## src/rtl/randomic_pkg.sv

```systemverilog
// Shared encodings for the randomic cellular-automaton generator.
package randomic_pkg;

  typedef enum logic {
    RULE30     = 1'b0,
    RULE90_150 = 1'b1
  } rule_e;

  typedef enum logic {
    WARMUP = 1'b0,
    RUN    = 1'b1
  } fsm_e;

endpackage

```

## src/rtl/randomic_ca_cell.sv

```systemverilog
// One CA cell: next value from left/centre/right under rule 30 or hybrid 90/150.
module randomic_ca_cell
  import randomic_pkg::*;
(
  input  logic  l,
  input  logic  c,
  input  logic  r,
  input  rule_e rule,
  input  logic  use150,
  output logic  nxt
);

  always_comb begin
    nxt = 1'b0;
    case (rule)
      RULE30:  nxt = l ^ (c | r);
      default: nxt = use150 ? (l ^ c ^ r) : (l ^ r);
    endcase
  end

endmodule

```

## src/rtl/randomic_ca_hybrid.sv

```systemverilog
// CA random word generator with warm-up, valid/ready output and seed load.
// Optional zero-state reseeding via RANDOMIC_CA_STALL_DETECT_EN.
module randomic_ca_hybrid
  import randomic_pkg::*;
#(
  parameter int               Width      = 8,
  parameter logic [Width-1:0] Seed       = Width'(1),
  parameter int               WarmUp     = 16,
  parameter logic [Width-1:0] HybridMask = Width'({(Width+1)/2{2'b10}})
) (
  input  logic             clk,
  input  logic             rst,
  input  logic             ce,
  input  logic             load,
  input  logic [Width-1:0] seed,
  input  logic             mode,
  input  logic             ready,
  output logic [Width-1:0] random,
  output logic             valid,
  output logic [7:0]       reseeds
);

  fsm_e             fsm, fsm_n;
  logic [15:0]      cnt, cnt_n;
  logic [Width-1:0] state, state_n, random_n;
  logic [Width-1:0] step_raw, step_val, load_val, left, right;
  logic             valid_n, step_zero, load_zero, bump;
  rule_e            rule;

  assign rule  = rule_e'(mode);
  // Null boundaries: out-of-range neighbours shift in as zero.
  assign left  = {1'b0, state[Width-1:1]};
  assign right = {state[Width-2:0], 1'b0};

  for (genvar i = 0; i < Width; i++) begin : g_cell
    randomic_ca_cell u_cell (
      .l      (left[i]),
      .c      (state[i]),
      .r      (right[i]),
      .rule   (rule),
      .use150 (HybridMask[i]),
      .nxt    (step_raw[i])
    );
  end

`ifdef RANDOMIC_CA_STALL_DETECT_EN
  assign step_zero = (step_raw == '0);
  assign load_zero = (seed == '0);
  assign step_val  = step_zero ? Seed : step_raw;
  assign load_val  = load_zero ? Seed : seed;
`else
  assign step_zero = 1'b0;
  assign load_zero = 1'b0;
  assign step_val  = step_raw;
  assign load_val  = seed;
`endif

  always_comb begin
    fsm_n    = fsm;
    cnt_n    = cnt;
    state_n  = state;
    random_n = random;
    valid_n  = valid;
    bump     = 1'b0;
    if (load) begin
      state_n = load_val;
      valid_n = 1'b0;
      fsm_n   = WARMUP;
      cnt_n   = '0;
      bump    = load_zero;
    end else begin
      case (fsm)
        WARMUP: begin
          if (WarmUp == 0) fsm_n = RUN;
          else if (ce) begin
            state_n = step_val;
            cnt_n   = cnt + 16'd1;
            bump    = step_zero;
            if ({1'b0, cnt} + 17'd1 == 17'(WarmUp)) fsm_n = RUN;
          end
        end
        default: begin
          // Stall the CA itself under backpressure so no word is skipped.
          if (ce && (!valid || ready)) begin
            state_n  = step_val;
            random_n = step_val;
            valid_n  = 1'b1;
            bump     = step_zero;
          end else if (valid && ready) begin
            valid_n = 1'b0;
          end
        end
      endcase
    end
  end

  always_ff @(posedge clk or posedge rst) begin
    if (rst) begin
      fsm     <= WARMUP;
      cnt     <= '0;
      state   <= Seed;
      random  <= '0;
      valid   <= 1'b0;
      reseeds <= '0;
    end else begin
      fsm    <= fsm_n;
      cnt    <= cnt_n;
      state  <= state_n;
      random <= random_n;
      valid  <= valid_n;
      if (bump && reseeds != 8'hFF) reseeds <= reseeds + 8'd1;
    end
  end

endmodule
```

## config.mk

```make
export PLATFORM = asap7
export DESIGN_NAME = randomic_ca_hybrid
export DESIGN_NICKNAME = d
export VERILOG_FILES = /design/src/rtl/randomic_pkg.sv /design/src/rtl/randomic_ca_cell.sv /design/src/rtl/randomic_ca_hybrid.sv
export SDC_FILE = /design/constraint.sdc
export NUM_CORES = 1
export LEC_CHECK = 0
export BUFFER_PORTS_ARGS = -buffer_cell BUFx2_ASAP7_75t_R
export CAP_MARGIN = 30
export CELL_PAD_IN_SITES_DETAIL_PLACEMENT = 1
export CELL_PAD_IN_SITES_GLOBAL_PLACEMENT = 2
export CORE_MARGIN = 1
export CORE_UTILIZATION = 35
export CORNER = BC
export DETAILED_ROUTE_END_ITERATION = 6
export PLACE_DENSITY = 0.79
export SYNTH_ARGS = -nofsm -noshare
export SYNTH_HDL_FRONTEND = slang
export SYNTH_HIERARCHICAL = 1
export SYNTH_MINIMUM_KEEP_SIZE = 0
export SYNTH_SLANG_ARGS = --single-unit
```

## constraint.sdc

```tcl
# times in ps, capacitances in fF
create_clock -name clk -period 185 [get_ports clk]
set_input_delay 18.5 -clock clk [delete_from_list [all_inputs] [get_ports clk]]
set_output_delay 18.5 -clock clk [all_outputs]
set_load 0.5 [all_outputs]
```

Word level (Yosys, flattened, before mapping)
Index checks and enable logic that the tools add are counted. W data, S select, Z words.

Register bits after elaboration: 34. Output and inout port bits: 17. Input port bits: 14. Word-level logic and storage cells: 70.

Bitwise operators: 25. Eq/ne operators: 3. Mux-type cells: 23. Add/subtract/negate cells: 2. Reductions and logical operators: 12.

Operators with widths (count): $mux W16 (3); $mux W8 (4); $add A16 B1 Y17 const B (1); $eq A17 B5 Y1 const B (1); $xor A1 B1 Y1 (17); $add A16 B1 Y16 const B (1); $mux W1 (16); $or A1 B1 Y1 (7); $reduce_and A2 Y1 (3); $reduce_bool A3 Y1 (2); $reduce_bool A2 Y1 (2); $ne A3 B2 Y1 const B (1); $reduce_and A3 Y1 (1); $logic_and A1 B1 Y1 (2); $ne A2 B2 Y1 const B (1); $logic_not A1 Y1 (1); $logic_or A1 B1 Y1 (1); $not A1 Y1 (1).

Logic depth before layout (Yosys ltp)
Gate-level depths: netlist of run 1.

Word-level depth: 6. Depth in mapped cells: 8. Mapped depth without buffers: 8.

By module
The synthesis of run 1 kept the hierarchy.

Modules (own cells, without submodules): randomic_ca_hybrid (seq. area each 12.889 um^2, instances 1, cells each 187, area each 26.711 um^2); randomic_ca_cell (seq. area each 0.000 um^2, instances 8, cells each 6, area each 0.569 um^2).

Worst setup path after synthesis of run 1
Ideal clock, no wire load.

Path kind: flip-flop to flip-flop. From: register cnt[0]. To: register cnt[8]. Library setup time: 14.6 ps. Data required time: 170.4 ps. Arrival time: 177.6 ps. Period minus slack after synthesis: 192.1 ps. Path buffers: 0. Path slack: -7.1 ps. Stages on the path, launching flop included: 5. Path through: DFFASRHQNx1 -> OR5x2 -> OR5x1 -> XOR2x2 -> AND2x4.

Word-level cells in the longest chain between the ends: 4.

Ends and longest elaborated chain: start: declaration (RTL line randomic_ca_hybrid.sv:24) `logic [15:0] cnt, cnt_n;`; start signal: assignment (RTL line randomic_ca_hybrid.sv:107) `cnt <= cnt_n;`; $add A16 B1 Y16 (RTL line randomic_ca_hybrid.sv:77) `cnt_n = cnt + 16'd1;`; $mux W16 (RTL line randomic_ca_hybrid.sv:75) `else if (ce) begin`; $mux W16 (RTL line randomic_ca_hybrid.sv:72) `case (fsm)`; $mux W16 (RTL line randomic_ca_hybrid.sv:65) `if (load) begin`.

No other way between the ends. The select of a mux whose other input is x is not followed. A chain may end at the register's enable or synchronous reset.

Worst setup path after layout of run 1
From: register cnt[1]. To: register cnt[11].

The elaborated chain is that of the path after synthesis.

==> reports/metrics.yaml, run 1 <==
pwr:
  p_total_uw: 686.5
  vdd_drop_max_uv: 3448
  powerDensity_nw_per_um2: 17560
  p_leak_uw: 0.02083
job:
  maxCapViolCount: 0
synthesis:
  netlist_area_um2: 31.26
  yosysSeqAreaShare: 0.4123
  synth-seq-cells: 34
  synthTopCellsByArea: "DFFASRHQNx1, OA21x2, OAI21x1, INVx1, NAND2x1"
  ys_warn_count: 40
  ys_types: 31
  postSynth.asyncResetShare: 1.000
  ys.flop_type: "DFFASRHQNx1"
  synth_top_area_frac: 0.4123
  syn_avg_cell_area_um2: 0.1330
  synth_top_area_cell: "DFFASRHQNx1"
  synthCells: 235
timing:
  fmax_mhz: 5422
  slew_viol_final: 0
  worstMarginPinSlew_ps: 86.82
  post-route-period-util: 0.9969
  rsz0062_at_grt: "true"
  hold_viol_final: 0
  setup_viol: 0
  hold_ws_ps: 1.352
  finClkSkew_ps: 2.658
  period_minus_slack_ps: 184.4
  max_slew_margin: 0.7287
  finalSetupTns_ps: 0
clock_tree:
  clock_tree.buffer_depth: 2
  path_clk_slew_ps: 23
  cts_sinks: 34
  ctsRootBufferMaster: "BUFx2"
  ctsResizeCount: 0
  cts_tree: "built"
  cts_buffers: 5
  insertion_delay_ps: 38
  cts_htree_levels: 2
die:
  core_area_um2: 86.26
  die_w_um: 11.45
  start_util: 0.3624
  dieArea_um2: 131.1
  rows: 34
  io_pins: 31
  fp.dieH_um: 11.45
final_layout:
  syn_to_final_growth_pct: 25.04
  n_antenna_cell: 0
  final_cells: 399
  fill_cells: 611
  drive_gt1_frac: 0.3202
  nNetsFinal: 344
  fin_util: 0.4532
grt:
  grt_pass1_wl_mm: 1.029
  grt_usage: 0.05884
  grt_max_degree: 35
  grt_pass1_vias: 2284
  overflow: 0
setup_path:
  crit_buf_inv: 0
  max_stage_delay_ps: 49
  cp_top_family: "simple AND/OR/NAND/NOR gates"
  path_cells: "OR5x2 > OR4x1 > XOR2x2 > AND2x2"
  cp.arrival_ps: 210
  slowest_stage: "OR5x2"
  endpoint_kind: "register"
  path_class: "reg -> reg"
  cp-start-kind: "register"
  cp_max_fo: 7
  required_ps: 210
route:
  vias_per_cell: 5.629
  drt_first_iter_violations: 40
  wl_per_cell_um: 1.451
  routed.top_layer: "M5"
  wl_um: 579
  m3WireLength_um: 279
  wl_m2_um: 241
  drc: 0
  wl_m4_um: 41
  drt-pass1-iter-count: 2
  drtAntennaViolNets: 0
  vias: 2246
placement:
  place_congestion: 0.5116
  dp_hpwl_um: 441.6
  dpl.cell_count: 389
  port-buffer-count: 22
min_path:
  hold_path.class: "in -> async"
outcome:
  outcome: "finished, final reports clean"
[worst min-delay path, delay by kind of cell]
family / cells / cell delay [ps]
buf+inv: 3 / 47
[repair_timing]
item                                    4_1_cts  5_1_grt
hold endpoints to repair                      1        0
hold buffers                                  1        0
endpoints found under the setup margin        2        2
gates cloned                                  0        0
pin swaps                                     2        2
setup buffers                                 1        0
[state kept, by name, indices dropped and copies added, names as in the netlist]
signal	cells
random	8
valid	1
fsm	1
state	8
cnt	16
[per-stage QoR]
step	setup WS (ps)	cell area, µm²
global route	-1.962	39.09
global placement	5.126	38.08
detailed placement	3.211	38.08
floorplan	-4.401	33.84
CTS	0.5368	39.09
finish	0.5773	39.09
[synth_stat cells, types with 2 or more instances]
master,number
OR2x2,2
XOR2x1,8
AND5x1,2
NAND2x1,17
OR4x1,5
INVx1,39
OA211x2,4
OR3x1,6
NOR2x1,2
AND2x2,11
OAI21x1,18
OR5x1,3
OA21x2,26
XOR2x2,4
AND3x1,6
AO21x1,11
AND4x1,10
BUFx3,2
AOI21x1,2
BUFx2,13
DFFASRHQNx1,34
[report_power, final]
part | internal, µW | switching, µW | total, µW
logic | 123 | 130 | 252
registers | 220 | 16.1 | 236
clock network | 104 | 94.1 | 198
total | 447 | 240 | 687
[layout make-up]
| cell class | count | area [µm²] | area share |
|---|---|---|---|
| Clock buffer | 8 | 0.8456 | 0.02163 |
| Inverter | 39 | 1.706 | 0.04364 |
| Multi-Input combinational cell | 143 | 15.19 | 0.3887 |
| Sequential cell | 34 | 12.89 | 0.3297 |
| Tap cell | 68 | 1.983 | 0.05073 |
| Tie cell | 61 | 2.668 | 0.06826 |
| Timing Repair Buffer | 46 | 3.805 | 0.09735 |
[layer usage]
layer	global-route usage	vias up
M1	-	890
M2	0.1286	1268
M3	0.1201	72
M4	0.01924	16
M5	0.01897	0
M6	0	0
M7	0	-
[path summary, 6_finish.rpt]
kind | start | to | slack (ps) | depth (start not counted)
hold reg to reg | state[5]$_DFFE_PP0P_ | state[5]$_DFFE_PP0P_ | 38 | 1
min in group clk | load | valid$_DFFE_PP0P_ | 7 | 3
max in group asynchronous | rst | state[0]$_DFFE_PP1P_ | 136 | 3
hold / removal | rst | cnt[12]$_DFFE_PP0P_ | 1 | 3
setup reg to reg | cnt[1]$_DFFE_PP0P_ | cnt[11]$_DFFE_PP0P_ | 0.6 | 4
setup / recovery | cnt[1]$_DFFE_PP0P_ | cnt[11]$_DFFE_PP0P_ | 0.6 | 4
[logic make-up after synthesis]
family / count (synthesis) / share of synthesized area
simple gates: 69 / 0.2113
compound gates: 62 / 0.2094
buf+inv: 56 / 0.09888
flops: 34 / 0.4123
xor+xnor: 12 / 0.06530
other cells: 2 / 0.002799
[layout by cell type, fill, tap and decap left out, drive strengths merged]
cell	n
BUF	54
TIEHI	42
INV	39
DFFASRHQN	34
OA21	26
TIELO	19
OAI21	18
NAND2	18
AND2	12
XOR2	12
AO21	11
AND4	10
AND3	7
OR3	6
OR4	6
OA211	4
OR5	4
NOR2	2
AOI21	2
OR2	2
AND5	2
AO22	1
(Power assumes the default switching activity.)
==> inputs of run 2 (changes only) <==
--- a/config.mk
+++ b/config.mk
@@ -12,6 +12,7 @@
 export CORE_MARGIN = 1
 export CORE_UTILIZATION = 35
 export CORNER = BC
+export CTS_BUF_LIST = BUFx4_ASAP7_75t_R BUFx8_ASAP7_75t_R BUFx16f_ASAP7_75t_R
 export DETAILED_ROUTE_END_ITERATION = 6
 export PLACE_DENSITY = 0.79
 export SYNTH_ARGS = -nofsm -noshare
==> reports/metrics.yaml, run 2 (same netlist as run 1, synthesis figures left out) <==
final_layout:
  top_regs: "cnt (16), random (8), state (8)"
  drive_gt1_frac: 0.3202  # unchanged
  top_register: "cnt"
  stdcell_area_um2: 39.09  # unchanged
  nNetsFinal: 344  # unchanged
  final_cell_mix: "TIEHIx1, INVx1, DFFASRHQNx1"
  fin_util: 0.4532  # unchanged
  largest_register_ffs: 16  # unchanged
  syn_to_final_growth_pct: 25.04  # unchanged
  final_cells: 399  # unchanged
  n_antenna_cell: 0  # unchanged
  final_common_cell: "TIEHIx1"
min_path:
  hold_path.class: "in -> async"
grt:
  grt_pass1_wl_mm: 1.030  # about the same
  grt_pass1_vias: 2284  # unchanged
  grt_max_degree: 35  # unchanged
  grt_util_m2: 0.1288  # +0.0002404
  overflow: 0  # unchanged
  busiest_layer: "M2"
  grt_use_m3: 0.1194  # -0.0006917
  grt_usage: 0.05873  # -0.0001089
  use_m4: 0.01924  # unchanged
setup_path:
  required_ps: 213  # +3 ps
  cp_max_fo: 7  # unchanged
  path_class: "reg -> reg"
  cp-start-kind: "register"
  endpoint_kind: "register"
  cp.arrival_ps: 212  # +2 ps
pwr:
  p_seq_frac: 0.345  # about the same
  p_clk_frac: 0.288  # about the same
  p_int_uw: 447.3  # +0.15%
  powerDensity_nw_per_um2: 17610  # +0.28%
  switchingPower_uw: 241.1  # +0.52%
  power_frac_comb: 0.367  # about the same
  p_leak_uw: 0.02083  # unchanged
  netSwitchingFraction: 0.3503  # +0.0008305
  vdd_drop_max_uv: 3193  # -7.4%
die:
  start_util: 0.3624  # unchanged
  dieArea_um2: 131.1  # unchanged
  rows: 34  # unchanged
  io_pins: 31  # unchanged
  core_area_um2: 86.26  # unchanged
  die_w_um: 11.45  # unchanged
  fp.dieH_um: 11.45  # unchanged
placement:
  dpl_cell_area_um2: 38.08  # unchanged
  dp_hpwl_um: 441.6  # unchanged
  port-buffer-count: 22  # unchanged
  place_congestion: 0.5116  # unchanged
  dpl.cell_count: 389  # unchanged
route:
  drc: 0  # unchanged
  wl_um: 581  # +0.35%
  drt_first_iter_violations: 45  # +13%
  drt-pass1-iter-count: 2  # unchanged
  wl_per_cell_um: 1.456  # +0.35%
  vias_per_cell: 5.649  # +0.36%
  vias: 2254  # +0.36%
  drtAntennaViolNets: 0  # unchanged
timing:
  fmax_mhz: 5440  # +0.33%
  setup_viol: 0  # unchanged
  rsz0062_at_grt: "true"
  worstMarginPinSlew_ps: 82.56  # -4.258 ps
  slew_viol_final: 0  # unchanged
  max_slew_margin: 0.7420  # +0.01331
  period_minus_slack_ps: 183.8  # -0.6026 ps
  hold_viol_final: 0  # unchanged
  finClkSkew_ps: 1.958  # -0.7003 ps
  post-route-period-util: 0.9936  # -0.003257
clock_tree:
  ctsResizeCount: 0  # unchanged
  cts_tree: "built"
  insertion_delay_ps: 41  # +3 ps
  cts_htree_levels: 2  # unchanged
  cts_buffers: 5  # unchanged
  cts_sinks: 34  # unchanged
  path_clk_slew_ps: 16  # -7 ps
  ctsRootBufferMaster: "BUFx4"
  clock_tree.buffer_depth: 2  # unchanged
job:
  maxCapViolCount: 0  # unchanged
outcome:
  outcome: "finished, final reports clean"
==> run 2: cell type report <==
class                   instances  area (µm²)
clock buffers                   7      0.7873
tie cells                      61       2.668
repair buffers                 46       3.805
clock inverters                 1     0.05832
flip-flops and latches         34       12.89
well taps                      68       1.983
multi-input cells             143       15.19
fillers                       612       47.17
inverters                      39       1.706
==> run 2: per-stage QoR <==
step | hold slack (ps) | setup slack, ps | power, µW | TNS [ps]
finish | 1.108 | 1.180 | 688.4 | 0
global route | 3.259 | -1.306 | 716.6 | -1.355
CTS | 3.826 | 0.3347 | 694.3 | 0
detailed placement | 38.11 | 3.211 | 496.7 | 0
global placement | 37.48 | 5.126 | 495.3 | 0
floorplan | 30.75 | -4.401 | 457.4 | -8.416
==> run 2: path summary, 6_finish.rpt <==
check / start / end / slack (ps) / cells after the start
setup / recovery: cnt[1]$_DFFE_PP0P_ / cnt[8]$_DFFE_PP0P_ / 1 / 4
hold / removal: rst / cnt[12]$_DFFE_PP0P_ / 1 / 3
setup reg to reg: cnt[1]$_DFFE_PP0P_ / cnt[8]$_DFFE_PP0P_ / 1 / 4
hold reg to reg: state[5]$_DFFE_PP0P_ / state[5]$_DFFE_PP0P_ / 38 / 1
max in group asynchronous: rst / state[0]$_DFFE_PP1P_ / 139 / 3
min in group clk: load / valid$_DFFE_PP0P_ / 5 / 3
==> run 2: power by group through the flow <==
stage	sequential [µW]	combinational, µW	clock [µW]
after floorplan	242	215	0
after global placement	243	253	0
after detailed placement	243	254	0
after CTS	238	255	202
after global routing	239	269	209
final	237	253	198
==> run 2: per-layer routing <==
layer  share of wire  wire (µm)
M6                 0          0
M7                 0          0
M3              0.48        280
M4             0.069         40
M5             0.028         16
M2              0.42        244
==> run 2: worst max-delay path: stages (launching register included) <==
cell,delay (ps)
DFFASRHQNx1,44
OR5x2,49
OR5x1,38
XOR2x2,27
AND2x4,13
==> run 2: what timing repair did <==
item | 4_1_cts | 5_1_grt
hold endpoints to repair | 1 | 0
setup endpoints to repair | 0 | 2
setup buffers | 0 | 1
hold buffers | 1 | 0
